[config.mk]
export PLATFORM = asap7
export DESIGN_NAME = cpu_sequencer
export DESIGN_NICKNAME = d
export VERILOG_FILES = /design/src/rtl/cpu_sequencer.sv
export SDC_FILE = /design/constraint.sdc
export NUM_CORES = 1
export LEC_CHECK = 0
export BUFFER_PORTS_ARGS = -buffer_cell BUFx3_ASAP7_75t_R
export CORE_MARGIN = 1
export CORE_UTILIZATION = 35
export CORNER = TC
export DETAILED_ROUTE_END_ITERATION = 12
export HOLD_SLACK_MARGIN = 15.0
export SYNTH_ARGS = -nofsm -noshare
export SYNTH_HDL_FRONTEND = slang
export SYNTH_SLANG_ARGS = --single-unit
[constraint.sdc]
# times in ps, capacitances in fF
create_clock -name clk -period 386 [get_ports clk]
set_clock_uncertainty 10 [all_clocks]
set_input_delay 77.2 -clock clk [delete_from_list [all_inputs] [get_ports clk]]
set_output_delay 77.2 -clock clk [all_outputs]
set_load 1 [all_outputs]
[src/rtl/cpu_sequencer.sv]
// Programmable 8-entry instruction sequencer for the 4-bit accumulator datapath:
// EXEC/JMP/BR/HALT decode, flag-conditioned branches and an instruction watchdog.
module cpu_sequencer #(
  parameter int unsigned WDOG_LIMIT = 255
) (
  input  logic       clk,
  input  logic       rst,
  input  logic       prog_we,
  input  logic [2:0] prog_addr,
  input  logic [7:0] prog_data,
  input  logic       start,
  input  logic       stop,
  input  logic       zero_flag,
  input  logic       carry_out,
  input  logic       overflow_flag,
  output logic [1:0] alu_sel,
  output logic       mux_sel,
  output logic       load,
  output logic [2:0] pc,
  output logic [7:0] instr,
  output logic       busy,
  output logic       halted,
  output logic       timeout,
  output logic       prog_err,
  output logic [7:0] instr_count
);

  typedef enum logic [1:0] {
    S_IDLE = 2'd0,
    S_RUN  = 2'd1,
    S_HALT = 2'd2
  } state_e;

  typedef enum logic [1:0] {
    OP_EXEC = 2'b00,
    OP_JMP  = 2'b01,
    OP_BR   = 2'b10,
    OP_HALT = 2'b11
  } opcode_e;

  localparam logic [7:0] HALT_WORD = 8'hC0;
  localparam logic [7:0] WDOG_CNT  = 8'(WDOG_LIMIT);
  localparam bit         WDOG_EN   = (WDOG_LIMIT != 0);

  state_e     state_q, state_d;
  logic [2:0] pc_q, pc_d;
  logic [7:0] count_q, count_d;
  logic       timeout_q, timeout_d;
  logic [7:0] mem_q [8];

  logic [7:0] word;
  opcode_e    op;
  logic [2:0] target;
  logic [2:0] pc_inc;
  logic       branch_taken;
  logic       wdog_fire;
  logic       execute;
  logic       mem_we;

  assign word   = mem_q[pc_q];
  assign op     = opcode_e'(word[7:6]);
  assign target = word[2:0];
  assign pc_inc = pc_q + 3'd1;

  // The watchdog fires on the cycle that would run instruction WDOG_LIMIT+1.
  assign wdog_fire = WDOG_EN && (state_q == S_RUN) && (count_q == WDOG_CNT);
  assign execute   = (state_q == S_RUN) && !stop && !wdog_fire;
  assign mem_we    = prog_we && (state_q != S_RUN);

  always_comb begin
    case (word[4:3])
      2'b00:   branch_taken = zero_flag;
      2'b01:   branch_taken = carry_out;
      2'b10:   branch_taken = overflow_flag;
      default: branch_taken = !zero_flag;
    endcase
  end

  always_comb begin
    // NOTE: every next-state signal takes its hold value first so that no path
    // through the case statements leaves it unassigned and infers a latch.
    state_d   = state_q;
    pc_d      = pc_q;
    count_d   = count_q;
    timeout_d = timeout_q;

    case (state_q)
      S_RUN: begin
        if (stop) begin
          state_d = S_IDLE;
        end else if (wdog_fire) begin
          state_d   = S_HALT;
          timeout_d = 1'b1;
        end else begin
          if (count_q != 8'hFF) count_d = count_q + 8'd1;
          case (op)
            OP_EXEC: pc_d = pc_inc;
            OP_JMP:  pc_d = target;
            OP_BR:   pc_d = branch_taken ? target : pc_inc;
            OP_HALT: state_d = S_HALT;
          endcase
        end
      end
      default: begin
        if (stop) begin
          state_d = S_IDLE;
        end else if (start) begin
          state_d   = S_RUN;
          pc_d      = 3'd0;
          count_d   = 8'd0;
          timeout_d = 1'b0;
        end
      end
    endcase
  end

  always_ff @(posedge clk or posedge rst) begin
    if (rst) begin
      state_q   <= S_IDLE;
      pc_q      <= 3'd0;
      count_q   <= 8'd0;
      timeout_q <= 1'b0;
      // NOTE: the program store is reset on purpose: a freshly reset sequencer
      // must see HALT everywhere, so it cannot be left as an unreset RAM.
      for (int i = 0; i < 8; i++) mem_q[i] <= HALT_WORD;
    end else begin
      // NOTE: non-blocking assignments keep every register sampling the
      // pre-edge values, independent of statement order.
      state_q   <= state_d;
      pc_q      <= pc_d;
      count_q   <= count_d;
      timeout_q <= timeout_d;
      if (mem_we) mem_q[prog_addr] <= prog_data;
    end
  end

  assign alu_sel     = (execute && op == OP_EXEC) ? word[3:2] : 2'b00;
  assign mux_sel     = execute && (op == OP_EXEC) && word[1];
  assign load        = execute && (op == OP_EXEC) && word[0];
  assign pc          = pc_q;
  assign instr       = word;
  assign busy        = (state_q == S_RUN);
  assign halted      = (state_q == S_HALT);
  assign timeout     = timeout_q;
  assign prog_err    = prog_we && (state_q == S_RUN);
  assign instr_count = count_q;

endmodule

Word-level counts from Yosys, hierarchy flattened
Cells that the tools add are included.
- add/subtract/negate cells: 2
- order comparisons: 3
- eq/ne operators: 15
- multiplexer cells: 32
- bitwise gates (word level): 3
- reduce and logical (&&, ||, !) cells: 20
- operator list (kind ; number):
    8-bit two-way mux ; 9
    64-bit bitwise mux ; 1
    8-bit binary-select mux with 3-bit select ; 1
    8-bit demux with 3-bit select ; 1
    3-bit two-way mux ; 6
    2-bit two-way mux ; 7
    1-bit logical AND ; 9
    3-bit case mux with 3 select lines ; 1
    8-bit by 1-bit adder with 8-bit output (second input constant) ; 1
    2-bit equality test (second input constant) ; 4
    8-bit equality test (second input constant) ; 1
    4-bit >= comparator (second input constant) ; 2
    8-bit != test (second input constant) ; 1
    3-bit inverter with 4-bit output ; 2
    4-bit AND reduction ; 2
    2-bit by 1-bit equality test with 1-bit output (second input constant) ; 3
    2-bit by 1-bit != test with 1-bit output (second input constant) ; 3
    1-bit two-way mux ; 5
    2-bit logical NOT ; 2
    4-bit by 1-bit < comparator with 1-bit output (second input constant) ; 1
    4-bit by 1-bit != test with 1-bit output (second input constant) ; 1
    4-bit by 2-bit != test with 1-bit output (second input constant) ; 1
    3-bit by 1-bit adder with 3-bit output (second input constant) ; 1
    1-bit logical NOT ; 3
    other kinds (7) ; 7
- flip-flop bits (word level): 78
- input port bits: 19
- output and inout port bits: 27
- word-level logic and storage cells: 87

Depth between registers and ports, before layout
Gate-level depths: netlist of run 1.
- word-level depth: 11
- mapped depth: 11
- gate-level depth less buffers: 9

Worst setup path after synthesis of run 1
No wires, ideal clock.
- kind: flip-flop to output port
- from: reg count_q[0], in the netlist instr_count[0]
- to: out alu_sel[0]
- arrival time: 276.3 ps
- data required time: 298.8 ps
- path slack: 22.5 ps
- stages on the path, launching flop included: 7
- buffers on the path: 0
- cell sequence: DFFASRHQNx1 > OR3x1 > OR4x1 > OR3x1 > AND3x1 > AND3x1 > AND2x2
- cells in the longest elaborated chain, start to end: 6
- RTL lines (what ; RTL line ; RTL):
    from (decl) ; 47 ; logic [7:0] count_q, count_d;
    from (signal assigned) ; 131 ; count_q <= count_d;
    8-bit equality test ; 66 ; assign wdog_fire = WDOG_EN && (state_q == S_RUN) && (count_q == WDOG_CNT);
    1-bit logical AND ; 66 ;
    1-bit logical NOT ; 67 ; assign execute = (state_q == S_RUN) && !stop && !wdog_fire;
    1-bit logical AND ; 67 ;
    1-bit logical AND ; 137 ; assign alu_sel = (execute && op == OP_EXEC) ? word[3:2] : 2'b00;
    2-bit two-way mux ; 137 ;
    to (decl) ; 16 ; output logic [1:0] alu_sel,
No other way between the ends.

Worst setup path in the final report of run 1
- from: reg pc_q[0], in the netlist pc[0]
- to: out alu_sel[0]
- cells in the longest elaborated chain, start to end: 7
- RTL lines (what ; RTL line ; RTL):
    from (decl) ; 46 ; logic [2:0] pc_q, pc_d;
    from (signal assigned) ; 130 ; pc_q <= pc_d;
    3-bit inverter with 4-bit output (implied by the code) * ; 60 ; assign word = mem_q[pc_q];
    8-bit binary-select mux with 3-bit select * ; 60 ;
    8-bit two-way mux (implied by the code) * (2 in a row) ; 60 ;
    2-bit logical NOT ; 137 ;
    1-bit logical AND ; 137 ;
    2-bit two-way mux * ; 137 ;
Mark *: on every way between the ends. The rest lies on a longest branch, timed or not. The select of a mux whose other input is x is not followed.

==> out/metrics.csv, run 1 <==
stage,metric,value,unit
setup_path,cpMaxStageDelayCell,DFFASRHQNx1,
synthesis,synth_most_common_cell,NAND2x1,
synthesis,yosysSeqAreaShare,45.6,%
synthesis,synthFlopType,DFFASRHQNx1,
setup_path,crit_path_start_kind,flop,
setup_path,path_cells,BUFx10 -> BUFx3 -> NAND2x1 -> OA211x2 -> OR3x1 -> OA21x2 -> AND2x2 -> BUFx3,
hold_path,whs_path_depth,3,
timing,relSlewSlack,49.8,%
cells_and_area,area_growth,19.3,%
synthesis,synthTopCellsByCount,"102 x NAND2x1, 78 x DFFASRHQNx1, 77 x OA21x2",
timing,setup_violations,10,
cells_and_area,post_route_cells_drive_above_1_share,38.8,%
global_routing,grtUsagem4,2.01,%
setup_path,cp_data_arrival_time,350,ps
placement,placed_cells_incl_taps,677,
placement,place_hpwl,988,um
cells_and_area,fin_area,77.4,um^2
global_routing,grt_pass1_wl,2220,um
synthesis,yosysWarningCount,1,
power,power.share.sequential,34.8,%
global_routing,grtUsageTotal,7.15,%
floorplanning,floorplan.io_pins,46,
synthesis,ys_ff_latch,78,
timing,whs,27.7,ps
global_routing,use_m2,16.7,%
floorplanning,row_count,50,
cells_and_area,diodes,0,
synthesis,yosys.area.top_type,DFFASRHQNx1,
setup_path,critPathMaxStageDelay,62,ps
floorplanning,start_util,35.4,%
synthesis,syn_area,64.9,um^2
timing,setup_slack,-51.3,ps
setup_path,crit_path_end_kind,primary output,
setup_path,ff2ff_setup_slack,7,ps
setup_path,crit_fanout,24,
global_routing,gr-max-usage-layer,M2,
power,p_int,875,uW
floorplanning,die_area,244,um^2
timing,max_freq,2.29,GHz
hold_path,hp-class,primary input to flop,
floorplanning,core-area,183,um^2
timing,maxSlewViolCount,0,
drt,drc,0,
setup_path,crit_type,flop to primary output,
timing,setup_tns,-320,ps
synthesis,avgSynthCellArea,0.141,um^2
power,clkPwrFrac,11.8,%
power,p_total,1360,uW
cts,cts.clk_slew.worst_paths,24,ps
power,pwr-share-comb,53.4,%
power,switching_share,35.6,%
cts,cts_made_buffers,9,
global_routing,grt_pass1_vias,4281,
timing,tightest_slew,160,ps
placement,gp_congestion,0.574,
drt,drt_wl_total,1370,um
synthesis,netlist_top_cells_area,"DFFASRHQNx1 46%, NAND2x1 14%, OA21x2 12%, OA211x2 3.2%, OR3x1 3.0%",
placement,placed_area,74.3,um^2
setup_path,cpMostUsedCell,BUFx3,
cts,insertion_delay,64,ps
drt,first_pass_iters,4,
cells_and_area,fin_nets,617,
synthesis,ys_types,37,
power,switching_power,484,uW
setup_path,worst-path-buf-inv,3,
global_routing,use_m3,14.3,%
drt,ant_nets,0,
floorplanning,die_height,15.6,um
cts,ctsRootBufferMaster,BUFx4,
timing,layout_min_cycle_time,437,ps
cells_and_area,stdcell_count,703,
cts,cts_tree,done,
cts,clkSinkCount,78,
drt,drtIter0Drc,75,
global_routing,gr-total-overflow,0,
drt,dr_total_vias,4583,
timing,hold_viol_final,0,
setup_path,cp.required,299,ps
placement,io_buffers,45,
job,maxCapViolCount,0,
synthesis,synthArstFlopShare,100,%
drt,wire_per_inst,1.95,um
setup_path,crit_cells,8,
timing,fin_crit_sh,113,%
cts,clk_path_buf_depth,2,
global_routing,grt_max_degree,25,
floorplanning,die_x,15.6,um
synthesis,yosysTopAreaCellShare,45.6,%
power,powerDensity,17600,nW/um^2
setup_path,worstRegToRegCells,11,
timing,rsz0062_at_grt,true,
outcome,status,"finished, violations left",
power,ir_drop,4500,uV
drt,viasPerCell,6.52,
cts,h-tree-depth,3,
setup_path,critical_path.top_delay_family,buffers and inverters,
synthesis,synthCells,460,
power,p_leak,0.0575,uW
outcome,violations,setup timing,
==> worst reg2reg max path, delay by kind of cell (launching register included) <==
family / cells / stage delay, ps
AO/OA/AOI/OAI: 2 / 73
buffers and inverters: 4 / 91
flip-flops: 1 / 71
AND/OR/NAND/NOR: 5 / 120
==> through the flow <==
stage                     utilization (%)  worst slack (ps)
after floorplan                         -              22.5
after global placement               40.6              18.4
after detailed placement             40.6              15.3
after CTS                            42.0             -49.8
after global routing                 42.3             -63.8
final                                42.3             -51.3
==> path summary, 6_finish.rpt <==
| kind | start | end |
|---|---|---|
| max | pc[0]$_DFFE_PP0P_ | alu_sel[0] |
| max in group asynchronous | rst | mem_q[22]$_DFFE_PP1P_ |
| min | start | state_q[1]$_DFFE_PP0P_ |
| min reg2reg | instr_count[5]$_DFFE_PP0P_ | instr_count[5]$_DFFE_PP0P_ |
| min in group asynchronous | rst | mem_q[11]$_DFFE_PP0P_ |
| max reg2reg | pc[1]$_DFFE_PP0P_ | pc[1]$_DFFE_PP0P_ |
==> state kept, by name, indices dropped and copies added, names as in the netlist <==
register	cells
state_q	2
pc	3
mem_q	64
timeout	1
instr_count	8
==> layout by cell type (no fill, tap or decap), types with 2 or more instances in the layout <==
master / count
OA21x2: 77
BUFx2: 3
AND2x2: 14
INVx1: 35
AO32x1: 3
OAI21x1: 11
TIEHIx1: 78
NOR2x1: 8
BUFx3: 74
INVx2: 5
AO33x2: 4
AOI21x1: 2
OR3x1: 22
INVx3: 3
BUFx10: 3
NOR2x2: 2
OA211x2: 18
AO21x1: 13
BUFx6f: 2
AND3x1: 8
BUFx4: 9
OR4x1: 4
DFFASRHQNx1: 78
NAND2x1: 102
OR2x2: 8
OAI22x1: 2
==> cells by family after synthesis <==
group / Yosys count / synth area share [%]
buffers and inverters: 72 / 7.89
DFF: 78 / 45.6
xor gates and xnor gates: 1 / 0.247
AOI/OAI and AO/OA: 135 / 22.5
and+or+nand+nor: 173 / 23.7
other: 1 / 0.0674
==> repair_timing <==
| item | 4_1_cts | 5_1_grt |
|---|---|---|
| hold buffers | 0 | 1 |
| endpoints found under the setup margin | 12 | 15 |
| gates resized for setup | 6 | 1 |
| setup buffers | 6 | 3 |
| hold endpoints to repair | 0 | 3 |
| pin swaps | 2 | 7 |
==> per-layer routing <==
layer | routed length (um) | vias up
M6 | 0 | 0
M7 | 0 | -
M3 | 684 | 226
M2 | 557 | 2593
M4 | 101 | 32
M1 | - | 1732
M5 | 30 | 0
==> power by group through the flow <==
| stage | Clock (uW) | Sequential [uW] | Combinational [uW] |
|---|---|---|---|
| CTS | 164 | 474 | 713 |
| floorplan | 0 | 473 | 559 |
| detailed placement | 0 | 480 | 684 |
| global placement | 0 | 481 | 678 |
| global route | 172 | 481 | 760 |
| finish | 160 | 473 | 726 |
==> area by class of cell <==
cell class	count	area, um^2
tie cells	78	3.41
fillers	928	106
clock buffers	14	1.65
flip-flops and latches	78	29.6
well taps	100	2.92
repair buffers	79	7.30
multi-input cells	309	30.3
clock inverters	2	0.146
inverters	43	2.13
No activity file was read; power rests on OpenSTA's default activity.
==> run 2: changes to the inputs <==
- clock period: 386 -> 430 ps (I/O delays scaled with it)
==> out/metrics.csv, run 2 (synthesized netlist as in run 1, its figures left out) <==
stage,metric,value,unit
placement,io_buffers,45,
setup_path,cp.required,334,ps
cts,insertion_delay,63,ps
outcome,violations,setup timing,
cells_and_area,multi_input_area,30.3,um^2
cells_and_area,regArea,29.6,um^2
power,p_total,1220,uW
cts,cts_made_buffers,9,
placement,gp_congestion,0.548,
setup_path,critical_path.top_delay_family,compound AO/OA/AOI/OAI gates,
cells_and_area,post_route_cells_drive_above_1_share,38.8,%
setup_path,cp_data_arrival_time,346,ps
power,clkPwrFrac,12.7,%
drt,ant_nets,0,
drt,wire_per_inst,1.95,um
setup_path,cpMaxStageDelayCell,DFFASRHQNx1,
drt,drt_wl_total,1370,um
power,ir_drop,3810,uV
setup_path,path_cells,BUFx6f -> AND2x4 -> AO211x2 -> OA211x2 -> AO21x2 -> AND3x4 -> AND2x2 -> BUFx3,
placement,place_hpwl,941,um
power,power.share.sequential,35.2,%
drt,viasPerCell,6.55,
cts,clkSinkCount,78,
cells_and_area,fill_cells,941,
cells_and_area,utilization,42.4,%
cells_and_area,largest_reg_flops,64,
cells_and_area,layout_commonest_cell,NAND2x1,
power,powerDensity,15700,nW/um^2
setup_path,crit_path_end_kind,primary output,
cells_and_area,top_register,mem_q,
timing,rsz0062_at_grt,true,
timing,relSlewSlack,50.1,%
timing,fin_crit_sh,103,%
setup_path,crit_fanout,8,
floorplanning,start_util,35.4,%
cells_and_area,area_growth,19.5,%
setup_path,worst-path-buf-inv,2,
cts,cts_tree,done,
global_routing,grt_pass1_wl,2150,um
setup_path,ff2ff_setup_slack,40,ps
global_routing,grt_pass1_vias,4148,
cts,cts.clk_slew.worst_paths,24,ps
timing,layout_min_cycle_time,442,ps
global_routing,grtUsageTotal,6.90,%
drt,first_pass_iters,2,
cts,h-tree-depth,3,
floorplanning,die_height,15.6,um
power,switching_share,35.5,%
power,switching_power,432,uW
timing,maxSlewViolCount,0,
floorplanning,row_count,50,
cts,clk_path_buf_depth,2,
timing,setup_violations,4,
timing,tightest_slew,160,ps
floorplanning,die_x,15.6,um
timing,max_freq,2.26,GHz
timing,setup_slack,-12.4,ps
cells_and_area,diodes,0,
cells_and_area,most-common-layout-cells,"102 x NAND2x1, 78 x DFFASRHQNx1, 78 x TIEHIx1",
cts,ctsRootBufferMaster,BUFx4,
cells_and_area,fin_area,77.5,um^2
drt,drtIter0Drc,101,
cells_and_area,fin_nets,617,
power,p_int,786,uW
power,pwr-share-comb,52.1,%
setup_path,critPathMaxStageDelay,69,ps
timing,hold_viol_final,0,
placement,placed_area,73.6,um^2
global_routing,gr-total-overflow,0,
hold_path,hp-class,primary input to asynchronous set/reset pin,
power,p_leak,0.0580,uW
floorplanning,die_area,244,um^2
job,maxCapViolCount,0,
floorplanning,floorplan.io_pins,46,
global_routing,grt_max_degree,55,
floorplanning,core-area,183,um^2
drt,drc,0,
setup_path,crit_type,flop to primary output,
drt,dr_total_vias,4602,
setup_path,crit_path_start_kind,flop,
outcome,status,"finished, violations left",
[run 2: worst paths after layout]
kind,end,from,depth (start not counted)
setup / recovery,load,pc[0]$_DFFE_PP0P_,8
hold / removal,mem_q[44]$_DFFE_PP0P_,rst,2
setup reg to reg,pc[1]$_DFFE_PP0P_,pc[0]$_DFFE_PP0P_,11
hold reg to reg,instr_count[5]$_DFFE_PP0P_,instr_count[5]$_DFFE_PP0P_,1
max in group asynchronous,mem_q[0]$_DFFE_PP0P_,rst,3
min in group clk,state_q[1]$_DFFE_PP0P_,start,3
[run 2: stage by stage]
stage | hold slack, ps | cells | setup TNS [ps] | worst slack (ps)
detailed placement | 53.4 | 669 | 0 | 23.3
global route | 33.1 | 703 | -88.1 | -22.3
CTS | 34.8 | 694 | -45.8 | -11.7
finish | 35.4 | 703 | -48.6 | -12.4
floorplan | 49.6 | 537 | 0 | 10.0
global placement | 52.9 | 669 | 0 | 29.2
[run 2: area by class of cell]
| cell class | count | share of cell area (%) |
|---|---|---|
| inverter | 43 | 2.75 |
| timing repair buffer | 79 | 9.29 |
| sequential | 78 | 38.1 |
| tap | 100 | 3.76 |
| multi-input combinational | 309 | 39.1 |
| clock buffer | 15 | 2.43 |
| clock inverter | 1 | 0.0940 |
| tie | 78 | 4.40 |
[run 2: power by group through the flow]
stage               registers (uW)  clock network, uW  logic [uW]
CTS                            429                156         617
global route                   435                164         667
detailed placement             436                  0         601
global placement               436                  0         597
finish                         429                155         635
floorplan                      425                  0         502
[run 2: what timing repair did]
action | in CTS | in global routing
pin swaps | 2 | 1
gates cloned | 1 | 0
hold buffers | 0 | 0
setup buffers | 8 | 9
resized for setup | 9 | 3
setup endpoints to repair | 7 | 6
[run 2: per-layer routing]
layer / part of all wire (%) / vias to the layer above / routed length (um) / track usage [%]
M7: 0 / - / 0 / 0
M6: 0 / 0 / 0 / 0
M5: 1.5 / 0 / 21 / 1.41
M4: 8.8 / 20 / 120 / 2.25
M3: 50 / 201 / 680 / 14.0
M2: 40 / 2649 / 545 / 16.0
M1: - / 1732 / - / -
==> run 3: changes to the inputs <==
- CORE_MARGIN: 1 -> 2
- MAX_ROUTING_LAYER: default -> M5
==> out/metrics.csv, run 3 (synthesized netlist as in run 1, its figures left out) <==
stage,metric,value,unit
floorplanning,floorplan.io_pins,46,
cells_and_area,diodes,0,
setup_path,worst-path-buf-inv,2,
power,powerDensity,15500,nW/um^2
power,p_leak,0.0568,uW
drt,wl_m4,134,um
timing,hold_viol_final,0,
drt,drtIter0Drc,133,
cts,clkSinkCount,78,
drt,drc,0,
power,ir_drop,3300,uV
outcome,status,"finished, violations left",
placement,io_buffers,45,
setup_path,crit_path_start_kind,flop,
setup_path,crit_fanout,6,
timing,layout_min_cycle_time,443,ps
timing,rsz0062_at_grt,true,
cells_and_area,top_register,mem_q,
timing,setup_violations,4,
placement,place_hpwl,1010,um
timing,relSlewSlack,50.2,%
cts,insertion_delay,64,ps
cts,h-tree-depth,3,
cells_and_area,stdcell_count,694,
cts,cts_made_buffers,9,
cells_and_area,fin_area,76.7,um^2
drt,m2_length,598,um
cells_and_area,multi_input_area,30.3,um^2
global_routing,grtUsagem4,1.94,%
cells_and_area,fill_cells,928,
setup_path,critical_path.top_delay_family,compound AO/OA/AOI/OAI gates,
cts,clk_path_buf_depth,2,
global_routing,gr-total-overflow,0,
timing,setup_tns,-52.9,ps
cells_and_area,fin_nets,611,
global_routing,grt_pass1_wl,2280,um
job,maxCapViolCount,0,
setup_path,cpMostUsedCell,AND2x2,
global_routing,grt_max_degree,32,
setup_path,cpMaxStageDelayCell,DFFASRHQNx1,
drt,m3WireLength,695,um
drt,wire_per_inst,2.11,um
outcome,violations,setup timing,
floorplanning,die_area,310,um^2
global_routing,use_m2,13.8,%
setup_path,cp_data_arrival_time,347,ps
floorplanning,die_height,17.6,um
drt,viasPerCell,6.73,
drt,drt_wl_total,1460,um
drt,ant_nets,0,
global_routing,gr-max-usage-layer,M2,
floorplanning,die_x,17.6,um
placement,placed_area,73.9,um^2
cells_and_area,most-common-layout-cells,"102 x NAND2x1, 78 x DFFASRHQNx1, 78 x TIEHIx1",
cts,cts_tree,done,
cts,cts.clk_slew.worst_paths,25,ps
global_routing,use_m3,11.1,%
global_routing,grt_pass1_vias,4198,
timing,fin_crit_sh,103,%
setup_path,crit_type,flop to primary output,
placement,gp_congestion,0.631,
setup_path,ff2ff_setup_slack,54,ps
floorplanning,start_util,36.2,%
cells_and_area,layout_commonest_cell,NAND2x1,
cts,postCtsHoldBufs,0,
cells_and_area,regArea,29.6,um^2
setup_path,critPathMaxStageDelay,68,ps
cells_and_area,post_route_cells_drive_above_1_share,38.1,%
floorplanning,core-area,179,um^2
cts,ctsRootBufferMaster,BUFx4,
cells_and_area,utilization,42.8,%
drt,dr_total_vias,4668,
placement,placed_cells_incl_taps,671,
timing,setup_slack,-13.3,ps
timing,tightest_slew,159,ps
drt,first_pass_iters,4,
timing,maxSlewViolCount,0,
floorplanning,row_count,49,
setup_path,crit_path_end_kind,primary output,
cells_and_area,area_growth,18.3,%
global_routing,grtUsageTotal,7.58,%
setup_path,path_cells,BUFx10 -> AND2x2 -> AO211x2 -> OA211x2 -> AO21x2 -> AND3x4 -> AND2x2 -> BUFx3,
hold_path,hp-class,primary input to asynchronous set/reset pin,
placement,place_ws,36.8,ps
cells_and_area,largest_reg_flops,64,
timing,max_freq,2.26,GHz
setup_path,cp.required,334,ps
==> run 3: path summary, 6_finish.rpt <==
| path | start | to | depth (start not counted) |
|---|---|---|---|
| min | rst | mem_q[18]$_DFFE_PP0P_ | 2 |
| min in group clk | start | state_q[1]$_DFFE_PP0P_ | 3 |
| min reg2reg | instr_count[5]$_DFFE_PP0P_ | instr_count[5]$_DFFE_PP0P_ | 1 |
| max reg2reg | pc[0]$_DFFE_PP0P_ | pc[2]$_DFFE_PP0P_ | 12 |
| max | pc[0]$_DFFE_PP0P_ | alu_sel[1] | 8 |
| max in group asynchronous | rst | mem_q[22]$_DFFE_PP1P_ | 3 |
==> run 3: what timing repair did <==
| item | in CTS | in global routing |
|---|---|---|
| endpoints found under the hold margin | 0 | 0 |
| setup buffers | 5 | 1 |
| resized for setup | 11 | 1 |
| pin swaps | 5 | 2 |
| gates cloned | 2 | 0 |
| setup endpoints to repair | 7 | 6 |
==> run 3: power breakdown <==
part | total [uW] | internal [uW] | switching [uW]
sequential | 429 | 346 | 82.6
combinational | 632 | 354 | 278
clock | 131 | 52.6 | 78.6
==> run 3: area by class of cell <==
type                    count  area share [%]
flip-flops and latches     78            38.5
tie cells                  78            4.45
well taps                  98            3.72
clock buffers              10            1.46
clock inverters             5           0.532
inverters                  43            2.76
repair buffers             73            9.01
multi-input cells         309            39.5
==> run 3: worst register-to-register path: stages, from the launching register on <==
cell,delay [ps]
DFFASRHQNx1,67
BUFx3,28
BUFx6f,23
NAND2x1,8
OA211x2,35
OR3x1,32
OAI21x1,15
BUFx3,27
INVx4,9
AND2x2,25
NOR2x2,24
AND3x1,32
AO221x2,28
==> run 3: layer usage <==
layer / share of wire (%) / vias up
M4: 9.2 / 26
M7: 0 / -
M6: 0 / 0
M2: 41 / 2668
M3: 48 / 255
M1: - / 1719
M5: 2.2 / 0
==> run 3: stage by stage <==
| step | hold WS, ps | total power, uW |
|---|---|---|
| after global routing | 18.9 | 1240 |
| after global placement | 53.5 | 1040 |
| after CTS | 20.1 | 1190 |
| after detailed placement | 53.7 | 1040 |
| after floorplan | 49.6 | 927 |
| final | 21.9 | 1190 |
